File: src/rtl/pipeline_ctrl_pkg.sv
// Shared definitions for the pipeline hazard/stall controller: FSM encodings,
// EX/MEM control bit positions and the packed control-output bundle.
package pipeline_ctrl_pkg;

  localparam logic [1:0] ST_RUN      = 2'd0;
  localparam logic [1:0] ST_MEM_WAIT = 2'd1;
  localparam logic [1:0] ST_ERROR    = 2'd2;

  localparam logic [5:0] NOOP_OP  = 6'b111111;
  localparam logic [4:0] REG_ZERO = 5'd0;

  localparam int MEM_BRANCH_BIT = 0;
  localparam int MEM_READ_BIT   = 1;
  localparam int MEM_WRITE_BIT  = 2;

  typedef struct packed {
    logic pc_we;
    logic ifid_we;
    logic idex_we;
    logic exmem_we;
    logic ifid_flush;
    logic idex_flush;
    logic exmem_flush;
    logic pc_sel;
  } ctrl_t;

  // Flush dominates write-enable, so idex_we stays high during a load-use bubble
  localparam ctrl_t CTRL_HOLD     = ctrl_t'(8'b0000_0000);
  localparam ctrl_t CTRL_RESET    = ctrl_t'(8'b0000_1110);
  localparam ctrl_t CTRL_RUN      = ctrl_t'(8'b1111_0000);
  localparam ctrl_t CTRL_BRANCH   = ctrl_t'(8'b1111_1111);
  localparam ctrl_t CTRL_LOAD_USE = ctrl_t'(8'b0011_0100);

endpackage

File: src/rtl/pipeline_ctrl_if.sv
// Bundle of hazard inputs and pipeline control outputs between the datapath
// (master) and the controller (slave).
interface pipeline_ctrl_if;
  import pipeline_ctrl_pkg::*;

  logic [4:0]  id_rs;
  logic [4:0]  id_rt;
  logic [4:0]  ex_rd;
  logic        ex_memread;
  logic [2:0]  mem_m;
  logic        mem_eq;
  logic [31:0] mem_target;
  logic        dmem_ready;

  logic        pc_we;
  logic        ifid_we;
  logic        idex_we;
  logic        exmem_we;
  logic        ifid_flush;
  logic        idex_flush;
  logic        exmem_flush;
  logic        pc_sel;
  logic [31:0] pc_target;
  logic        dmem_req;
  logic [1:0]  state;
  logic [15:0] stall_cnt;
  logic        timeout_err;

  modport master (
    output id_rs, id_rt, ex_rd, ex_memread, mem_m, mem_eq, mem_target, dmem_ready,
    input  pc_we, ifid_we, idex_we, exmem_we, ifid_flush, idex_flush, exmem_flush,
    input  pc_sel, pc_target, dmem_req, state, stall_cnt, timeout_err
  );

  modport slave (
    input  id_rs, id_rt, ex_rd, ex_memread, mem_m, mem_eq, mem_target, dmem_ready,
    output pc_we, ifid_we, idex_we, exmem_we, ifid_flush, idex_flush, exmem_flush,
    output pc_sel, pc_target, dmem_req, state, stall_cnt, timeout_err
  );

endinterface

File: src/rtl/pipeline_ctrl_hazard_detect.sv
// Load-use hazard detector: a load in ID/EX whose destination feeds a source
// register of the instruction currently in decode.
module hazard_detect
  import pipeline_ctrl_pkg::*;
(
  input  logic       i_ex_memread,
  input  logic [4:0] i_ex_rd,
  input  logic [4:0] i_id_rs,
  input  logic [4:0] i_id_rt,
  output logic       o_load_use
);

  logic w_rd_nonzero;
  logic w_src_match;

  assign w_rd_nonzero = (i_ex_rd != REG_ZERO);
  assign w_src_match  = (i_ex_rd == i_id_rs) | (i_ex_rd == i_id_rt);
  assign o_load_use   = i_ex_memread & w_rd_nonzero & w_src_match;

endmodule

File: src/rtl/pipeline_ctrl.sv
// Pipeline controller: memory-wait FSM with timeout, branch flush and
// load-use bubble insertion, plus a saturating stall counter.
module pipeline_ctrl
  import pipeline_ctrl_pkg::*;
#(
  parameter int WAIT_LIMIT = 255
) (
  input  logic             clk,
  input  logic             rst,
  pipeline_ctrl_if.slave   bus
);

  localparam logic [15:0] LIMIT_C = 16'(WAIT_LIMIT);

  logic [1:0]  r_state;
  logic [15:0] r_wait_cnt;
  logic [15:0] r_stall_cnt;
  logic        r_timeout_err;

  logic [1:0]  w_next_state;
  logic [15:0] w_next_wait;
  logic [15:0] w_wait_inc;
  logic        w_mem_access;
  logic        w_mem_ok;
  logic        w_branch;
  logic        w_load_use;
  logic        w_dmem_req;
  ctrl_t       w_ctrl;

  assign w_mem_access = bus.mem_m[MEM_READ_BIT] | bus.mem_m[MEM_WRITE_BIT];
  assign w_mem_ok     = ~w_mem_access | bus.dmem_ready;
  assign w_branch     = bus.mem_m[MEM_BRANCH_BIT] & bus.mem_eq;
  assign w_wait_inc   = r_wait_cnt + 16'd1;

  hazard_detect u_hazard_detect (
    .i_ex_memread (bus.ex_memread),
    .i_ex_rd      (bus.ex_rd),
    .i_id_rs      (bus.id_rs),
    .i_id_rt      (bus.id_rt),
    .o_load_use   (w_load_use)
  );

  // Next-state and control-output decode; reset overrides the outputs last
  always_comb begin
    w_ctrl       = CTRL_HOLD;
    w_next_state = r_state;
    w_next_wait  = r_wait_cnt;
    w_dmem_req   = 1'b0;
    case (r_state)
      ST_RUN, ST_MEM_WAIT: begin
        w_dmem_req = w_mem_access;
        if (!w_mem_ok) begin
          w_ctrl = CTRL_HOLD;
          if (r_state == ST_RUN) begin
            w_next_state = ST_MEM_WAIT;
            w_next_wait  = 16'd0;
          end else if (w_wait_inc >= LIMIT_C) begin
            w_next_state = ST_ERROR;
            w_next_wait  = w_wait_inc;
          end else begin
            w_next_state = ST_MEM_WAIT;
            w_next_wait  = w_wait_inc;
          end
        end else begin
          w_next_state = ST_RUN;
          w_next_wait  = 16'd0;
          if (w_branch) begin
            w_ctrl = CTRL_BRANCH;
          end else if (w_load_use) begin
            w_ctrl = CTRL_LOAD_USE;
          end else begin
            w_ctrl = CTRL_RUN;
          end
        end
      end
      ST_ERROR: begin
        w_ctrl       = CTRL_HOLD;
        w_next_state = ST_ERROR;
      end
      default: begin
        w_ctrl       = CTRL_HOLD;
        w_next_state = ST_ERROR;
      end
    endcase
    if (!rst) begin
      w_ctrl     = CTRL_RESET;
      w_dmem_req = 1'b0;
    end else begin
      w_dmem_req = w_dmem_req;
    end
  end

  // FSM state, wait/stall counters and sticky timeout flag
  always_ff @(posedge clk) begin
    if (!rst) begin
      r_state       <= ST_RUN;
      r_wait_cnt    <= 16'd0;
      r_stall_cnt   <= 16'd0;
      r_timeout_err <= 1'b0;
    end else begin
      r_state    <= w_next_state;
      r_wait_cnt <= w_next_wait;
      if (w_next_state == ST_ERROR) begin
        r_timeout_err <= 1'b1;
      end
      if ((r_state != ST_ERROR) && !w_ctrl.pc_we && (r_stall_cnt != 16'hFFFF)) begin
        r_stall_cnt <= r_stall_cnt + 16'd1;
      end
    end
  end

  assign bus.pc_we       = w_ctrl.pc_we;
  assign bus.ifid_we     = w_ctrl.ifid_we;
  assign bus.idex_we     = w_ctrl.idex_we;
  assign bus.exmem_we    = w_ctrl.exmem_we;
  assign bus.ifid_flush  = w_ctrl.ifid_flush;
  assign bus.idex_flush  = w_ctrl.idex_flush;
  assign bus.exmem_flush = w_ctrl.exmem_flush;
  assign bus.pc_sel      = w_ctrl.pc_sel;
  assign bus.pc_target   = w_ctrl.pc_sel ? bus.mem_target : 32'h0000_0000;
  assign bus.dmem_req    = w_dmem_req;
  assign bus.state       = r_state;
  assign bus.stall_cnt   = r_stall_cnt;
  assign bus.timeout_err = r_timeout_err;

endmodule

File: src/flat_wrapper.sv
// flat-port wrapper written by rule: the top's interface ports become plain ports
module pipeline_ctrl_flat import pipeline_ctrl_pkg::*;
#(
  parameter int WAIT_LIMIT = 255
)
  (clk, rst, bus_id_rs, bus_id_rt, bus_ex_rd, bus_ex_memread, bus_mem_m, bus_mem_eq, bus_mem_target, bus_dmem_ready, bus_pc_we, bus_ifid_we, bus_idex_we, bus_exmem_we, bus_ifid_flush, bus_idex_flush, bus_exmem_flush, bus_pc_sel, bus_pc_target, bus_dmem_req, bus_state, bus_stall_cnt, bus_timeout_err);
  pipeline_ctrl_if bus_i ();
  input  logic clk;
  input  logic rst;
  input wire logic [$bits(bus_i.id_rs)-1:0] bus_id_rs;
  input wire logic [$bits(bus_i.id_rt)-1:0] bus_id_rt;
  input wire logic [$bits(bus_i.ex_rd)-1:0] bus_ex_rd;
  input wire logic [$bits(bus_i.ex_memread)-1:0] bus_ex_memread;
  input wire logic [$bits(bus_i.mem_m)-1:0] bus_mem_m;
  input wire logic [$bits(bus_i.mem_eq)-1:0] bus_mem_eq;
  input wire logic [$bits(bus_i.mem_target)-1:0] bus_mem_target;
  input wire logic [$bits(bus_i.dmem_ready)-1:0] bus_dmem_ready;
  output wire logic [$bits(bus_i.pc_we)-1:0] bus_pc_we;
  output wire logic [$bits(bus_i.ifid_we)-1:0] bus_ifid_we;
  output wire logic [$bits(bus_i.idex_we)-1:0] bus_idex_we;
  output wire logic [$bits(bus_i.exmem_we)-1:0] bus_exmem_we;
  output wire logic [$bits(bus_i.ifid_flush)-1:0] bus_ifid_flush;
  output wire logic [$bits(bus_i.idex_flush)-1:0] bus_idex_flush;
  output wire logic [$bits(bus_i.exmem_flush)-1:0] bus_exmem_flush;
  output wire logic [$bits(bus_i.pc_sel)-1:0] bus_pc_sel;
  output wire logic [$bits(bus_i.pc_target)-1:0] bus_pc_target;
  output wire logic [$bits(bus_i.dmem_req)-1:0] bus_dmem_req;
  output wire logic [$bits(bus_i.state)-1:0] bus_state;
  output wire logic [$bits(bus_i.stall_cnt)-1:0] bus_stall_cnt;
  output wire logic [$bits(bus_i.timeout_err)-1:0] bus_timeout_err;
  assign bus_i.id_rs = bus_id_rs;
  assign bus_i.id_rt = bus_id_rt;
  assign bus_i.ex_rd = bus_ex_rd;
  assign bus_i.ex_memread = bus_ex_memread;
  assign bus_i.mem_m = bus_mem_m;
  assign bus_i.mem_eq = bus_mem_eq;
  assign bus_i.mem_target = bus_mem_target;
  assign bus_i.dmem_ready = bus_dmem_ready;
  assign bus_pc_we = bus_i.pc_we;
  assign bus_ifid_we = bus_i.ifid_we;
  assign bus_idex_we = bus_i.idex_we;
  assign bus_exmem_we = bus_i.exmem_we;
  assign bus_ifid_flush = bus_i.ifid_flush;
  assign bus_idex_flush = bus_i.idex_flush;
  assign bus_exmem_flush = bus_i.exmem_flush;
  assign bus_pc_sel = bus_i.pc_sel;
  assign bus_pc_target = bus_i.pc_target;
  assign bus_dmem_req = bus_i.dmem_req;
  assign bus_state = bus_i.state;
  assign bus_stall_cnt = bus_i.stall_cnt;
  assign bus_timeout_err = bus_i.timeout_err;
  pipeline_ctrl #(.WAIT_LIMIT(WAIT_LIMIT)) u_core (.clk(clk), .rst(rst), .bus(bus_i));
endmodule
File: config.mk
export PLATFORM = ihp-sg13g2
export DESIGN_NAME = pipeline_ctrl_flat
export DESIGN_NICKNAME = d
export VERILOG_FILES = /design/src/rtl/pipeline_ctrl_pkg.sv /design/src/rtl/pipeline_ctrl_if.sv /design/src/rtl/pipeline_ctrl_hazard_detect.sv /design/src/rtl/pipeline_ctrl.sv /design/src/flat_wrapper.sv
export SDC_FILE = /design/constraint.sdc
export NUM_CORES = 1
export LEC_CHECK = 0
export ABC_AREA = 1
export ABC_CLOCK_PERIOD_IN_PS = 2700
export BUFFER_PORTS_ARGS = -buffer_cell sg13g2_buf_2
export CORE_MARGIN = 24
export CORE_UTILIZATION = 30
export DETAILED_ROUTE_END_ITERATION = 10
export PLACE_DENSITY_LB_ADDON = 0.1
export SYNTH_ARGS = -nofsm -noshare
export SYNTH_HDL_FRONTEND = slang
export SYNTH_SLANG_ARGS = --single-unit
File: constraint.sdc
create_clock -name clk -period 2.7 [get_ports clk]
set_input_delay 0.54 -clock clk [delete_from_list [all_inputs] [get_ports clk]]
set_output_delay 0.54 -clock clk [all_outputs]
set_load 0.02 [all_outputs]
==> metrics.yaml, run 1 <==
status: "finished, final reports clean"
rsz0062_at_grt: "no"
gr-total-overflow: 0
synth_area_mm2: 0.00410
top_level_ports: 115
start_util: 0.310
start_kind: "primary input"
min_period_ns: 2.36
antenna_found_initial: 0
synth_warnings: 1
skew_ns: 0.00417
grtUsageTotal: 0.0515
worstPathRequired_ns: 2.16
nNetsFinal: 523
worst_slew_pin_slew_ns: 0.279
hold_path_class: "register to register"
maxCapViolCount: 0
final_util: 0.418
slew_headroom: 0.889
taps: 0
min_to: "u_core.r_wait_cnt[6]$_SDFFE_PN0P_"
synth_common_cells: "nand2_1 (53), nor2b_1 (43), dfrbpq_1 (35), a21oi_1 (29), inv_1 (29)"
clock_path_buffers: 2
yosys-top-cells-area: "dfrbpq_1 (42%), nor2b_1 (9.5%), nand2_1 (9.4%)"
avgRoutedWirePerCell_um: 22.6
timing.rr.end: "u_core.bus.timeout_err$_SDFFE_PN0P_"
wirelength_mm: 10.6
cts_setup_buffers: 0
path_max_fanout: 8
seq_area_frac_synth: 0.419
min-delay-start: "u_core.r_wait_cnt[6]$_SDFFE_PN0P_"
num_rows: 30
irDropWorstVdd_uv: 3170
ys_types: 26
grt_max_degree: 9
insertion_delay_ns: 0.23
port_buffers: 114
ant_nets: 0
core_mm2: 0.0132
cts_resized: 0
fp.dieW_um: 165
place_ws_ns: 0.319
die_area_mm2: 0.0272
cts_made_buffers: 9
ys_ff_latch: 35
r2r_slack_ns: 0.98
cts_tree: "built"
postSynthCellCount: 309
vias: 2315
cp-end-kind: "output port"
die_y_um: 165
synth_most_common_cell: "nand2_1"
root_buffer: "buf_4"
synth_area_per_cell_um2: 13.3
dp.final_hpwl_mm: 9.03
path_clk_slew_ns: 0.04
cts_sinks: 35
grt_pass1_vias: 2427
drive_gt1_frac: 0.293
yosysTopAreaCell: "dfrbpq_1"
tns_ns: 0
firstDrtPassIters: 4
yosysTopAreaCellShare: 0.419
place_congestion: 0.601
clock.fmax_mhz: 423
grt_pass1_wl_mm: 15.4
insertedDiodeCount: 0
slew_viol_final: 0
drv_fanout: 0
holdBufCountCts: 0
route.detailed.drc: 0
critPathKind: "primary input to output port"
pwr_density_cell_mw_per_mm2: 196
reg2reg_depth: 11
r2r-start: "u_core.r_wait_cnt[1]$_SDFFE_PN0P_"
htree_levels: 3
worstHoldPathCells: 2
fin_crit_sh: 0.875
setup_violations: 0
finalWorstSetupSlack_ns: 0.338
syn_to_final_growth_pct: 35.0
drt_iter0_markers: 115
arrival_ns: 1.82
hold_viol_final: 0
p_leak_uw: 0.499
synth-main-ff-cell: "dfrbpq_1"
via_per_inst: 4.92
worst max-delay path by stage:
stage               from                 to  depth (start not counted)
global placement     rst  bus_pc_target[17]                         12
global route         rst  bus_pc_target[12]                         12
finish               rst   bus_pc_target[5]                         12
CTS                  rst   bus_pc_target[5]                         12
detailed placement   rst   bus_pc_target[5]                         12
floorplan            rst  bus_pc_target[10]                         10
kinds of logic (layout without fill, tap and decap cells):
group                     Yosys count  count (layout)  share of synthesized area
buffers and inverters              45             173                     0.0678
DFF                                35              35                      0.419
xor gates and xnor gates           18              18                     0.0638
and+or+nand+nor                   171             171                      0.358
AOI/OAI and AO/OA                  39              39                     0.0904
other                               1              35                    0.00177
flip-flops by register name, indices dropped and copies added (netlist names):
name	flops
u_core.bus.stall_cnt	16
u_core.bus.state	2
u_core.r_wait_cnt	16
u_core.bus.timeout_err	1
worst max-delay path: stages:
cell and delay (ns):
buf_2 0.06, inv_2 0.08, nor2_1 0.13, inv_1 0.07, nor2_1 0.15, inv_1 0.08, nor2_1 0.12, inv_1 0.09
buf_1 0.14, buf_1 0.16, nor2b_1 0.09, buf_2 0.12
metal layers:
layer | vias to the layer above | wire (µm) | GRT usage
Metal5 | - | 0 | 0
Metal3 | 18 | 6290 | 0.101
Metal1 | 1292 | - | -
Metal4 | 0 | 52 | 0
Metal2 | 1005 | 4290 | 0.104
cells in the final DEF, fill, tap and decap left out:
cell      count
buf_2       114
nand2_1      53
nor2b_1      43
dfrbpq_1     35
tiehi        35
inv_1        34
a21oi_1      29
nor2_1       24
buf_1        13
xnor2_1      12
nor3_1       12
nand3_1      11
buf_4         9
o21ai_1       7
xor2_1        6
nand2_2       6
nand2b_1      5
nand4_1       4
inv_2         3
nand3b_1      3
and2_1        3
nor2b_2       3
nor4_1        2
a221oi_1      2
nor2_2        1
nor3_2        1
a21oi_2       1
area by class of cell:
class,instances,area (µm²)
clock buffer,9,131
clock inverter,5,27.2
fill,867,7700
inverter,32,180
multi-input combinational,228,2100
sequential,35,1710
tie,35,254
timing repair buffer,127,1130
stage by stage:
step	instances	cell area [µm²]	hold WS, ns	total power [µW]
floorplan	343	4340	0.279	779
global placement	457	5370	0.295	834
detailed placement	457	5370	0.299	834
global route	471	5530	0.329	1130
finish	471	5530	0.307	1080
CTS	471	5530	0.312	1100
report_power, final:
group	switching [µW]	total, µW	internal, µW
registers	2.52	708	706
logic	62.0	117	54.9
clock network	129	256	128
total	193	1080	888
No activity file was read; power rests on OpenSTA's default activity.
==> inputs of run 2 (changes only) <==
--- a/config.mk
+++ b/config.mk
@@ -12,6 +12,7 @@
 export CORE_UTILIZATION = 30
 export DETAILED_ROUTE_END_ITERATION = 10
 export PLACE_DENSITY_LB_ADDON = 0.1
+export SKIP_CTS_REPAIR_TIMING = 1
 export SYNTH_ARGS = -nofsm -noshare
 export SYNTH_HDL_FRONTEND = slang
 export SYNTH_SLANG_ARGS = --single-unit
==> constraint.sdc (replaced) <==
create_clock -name clk -period 2.7 [get_ports clk]
set_input_delay 0.27 -clock clk [delete_from_list [all_inputs] [get_ports clk]]
set_output_delay 0.27 -clock clk [all_outputs]
set_load 0.02 [all_outputs]
==> metrics.yaml, run 2 (synthesized netlist as in run 1, its figures left out) <==
timing.rr.end: "u_core.bus.timeout_err$_SDFFE_PN0P_"
wl_metal2_mm: 4.34  # +1.2%
stdcell_count: 471  # unchanged
drive_gt1_frac: 0.293  # unchanged
grt_max_degree: 9  # unchanged
hold_path_class: "primary input to register"
p_leak_uw: 0.496  # -0.71%
gr-total-overflow: 0  # unchanged
avgRoutedWirePerCell_um: 22.5  # about the same
core_mm2: 0.0132  # unchanged
worst-path-stages: 9  # -3
start_kind: "register"
dp.final_hpwl_mm: 8.97  # -0.64%
port_buffers: 114  # unchanged
clock_path_buffers: 2  # unchanged
root_buffer: "buf_4"
tns_ns: 0  # unchanged
cts_sinks: 35  # unchanged
cp_slowest_stage_delay_ns: 0.24  # +0.08 ns
crit_chain: "nor2_1 -> inv_1 -> nor2_1 -> inv_1 -> nor2_1 -> inv_1 -> buf_1 -> nor2b_1 -> buf_2"
path_max_fanout: 8  # unchanged
wl_metal3_mm: 6.21  # -1.2%
multiInputGateArea_mm2: 0.00210  # unchanged
worstPathRequired_ns: 2.43  # +0.27 ns
insertedDiodeCount: 0  # unchanged
slew_headroom: 0.885  # -0.00414
irDropWorstVdd_uv: 2790  # -12%
fin_crit_sh: 0.670  # -0.205
crit_end: "bus_pc_target[23]"
route.detailed.drc: 0  # unchanged
drv_fanout: 0  # unchanged
final_common_cell: "buf_2"
wirelength_mm: 10.6  # about the same
insertion_delay_ns: 0.23  # about the same
seqCellArea_mm2: 0.00171  # unchanged
min_period_ns: 1.81  # -0.552 ns
fillers: 887  # +2.3%
r2r_slack_ns: 0.99  # about the same
crit_path_top_delay_cell: "dfrbpq_1"
nNetsFinal: 523  # unchanged
final_cell_mix: "buf_2 (114), nand2_1 (53), nor2b_1 (43)"
drt_iter0_markers: 106  # -7.8%
grtUsageTotal: 0.0518  # +0.000333
die_area_mm2: 0.0272  # unchanged
cts_made_buffers: 9  # unchanged
ant_nets: 0  # unchanged
taps: 0  # unchanged
fp.dieW_um: 165  # unchanged
hold_viol_final: 0  # unchanged
dp.cells: 457  # unchanged
startpoint: "u_core.bus.state[1]$_SDFF_PN0_"
path_delay_family: "buffers and inverters"
fin_area_mm2: 0.00553  # unchanged
final_util: 0.418  # unchanged
setup_violations: 0  # unchanged
htree_levels: 3  # unchanged
arrival_ns: 1.54  # -0.28 ns
top_level_ports: 115  # unchanged
critPathKind: "register to output port"
maxCapViolCount: 0  # unchanged
path_buf_inv: 5  # -3
finalPower_uw: 1080  # about the same
placed_area_mm2: 0.00537  # unchanged
r2r-start: "u_core.r_wait_cnt[0]$_SDFFE_PN0P_"
rsz0062_at_grt: "no"
grt_pass1_vias: 2387  # -1.6%
syn_to_final_growth_pct: 35.0  # unchanged
grt_pass1_wl_mm: 15.6  # +0.84%
cp-end-kind: "output port"
firstDrtPassIters: 4  # unchanged
route.metal4.wl_um: 74  # +42%
place_congestion: 0.620  # +3.3%
worst_slew_pin_slew_ns: 0.289  # +0.0104 ns
pwr_density_cell_mw_per_mm2: 196  # about the same
skew_ns: 0.00438  # +0.000211 ns
start_util: 0.310  # unchanged
vias: 2306  # -0.39%
antenna_found_initial: 0  # unchanged
path_clk_slew_ns: 0.04  # about the same
clock.fmax_mhz: 553  # +31%
via_per_inst: 4.90  # -0.39%
reg2reg_depth: 12  # +1
die_y_um: 165  # unchanged
status: "finished, final reports clean"
top_layer_used: "Metal4"
num_rows: 30  # unchanged
slew_viol_final: 0  # unchanged
cts_tree: "built"
## run 2: cell counts in the layout (fill, tap and decap cells not counted)
No cell type changed its count.
## run 2: power by group
part           switching, µW  internal [µW]  total, µW
Sequential              2.68            706        708
Clock                    129            128        257
Combinational           61.9           54.8        117
## run 2: worst reg2reg max path, stage by stage, from the launching register on
cell      delay [ns]
dfrbpq_1        0.22
nand2_2         0.08
nor2_2          0.11
nand4_1         0.28
nor3_2          0.14
nand3_1         0.15
nor2b_2         0.11
nand3_1         0.15
nand2_1         0.07
nor2b_2         0.11
nand3_1         0.09
nand2_2         0.05
nand2_2         0.04
## run 2: final cells by class
class | count | area share
Clock buffer | 9 | 0.0236
Clock inverter | 5 | 0.00492
Inverter | 32 | 0.0325
Multi-Input combinational cell | 228 | 0.379
Sequential cell | 35 | 0.310
Tie cell | 35 | 0.0459
Timing Repair Buffer | 127 | 0.204
## run 2: layer usage
metal   GRT usage  up-vias
Metal5          0        -
Metal4          0        0
Metal3      0.102       18
Metal2      0.105      994
Metal1          -     1294
## run 2: metrics by stage
stage / hold slack (ns) / worst slack [ns]
2_1_floorplan: 0.279 / 0.892
3_3_place_gp: 0.299 / 0.919
3_5_place_dp: 0.295 / 0.887
4_1_cts: 0.244 / 0.865
5_1_grt: 0.248 / 0.661
6_report: 0.249 / 0.891
## run 2: how the worst min path moves through the flow
stage / start / endpoint / slack [ns] / cells after the start
5_1_grt: bus_dmem_ready / u_core.bus.state[0]$_SDFF_PN0_ / 0.25 / 4
2_1_floorplan: u_core.r_wait_cnt[5]$_SDFFE_PN0P_ / u_core.r_wait_cnt[5]$_SDFFE_PN0P_ / 0.28 / 2
4_1_cts: bus_dmem_ready / u_core.bus.state[0]$_SDFF_PN0_ / 0.24 / 4
3_3_place_gp: u_core.r_wait_cnt[3]$_SDFFE_PN0P_ / u_core.r_wait_cnt[3]$_SDFFE_PN0P_ / 0.30 / 2
3_5_place_dp: u_core.r_wait_cnt[3]$_SDFFE_PN0P_ / u_core.r_wait_cnt[3]$_SDFFE_PN0P_ / 0.30 / 2
6_report: bus_dmem_ready / u_core.bus.state[0]$_SDFF_PN0_ / 0.25 / 4
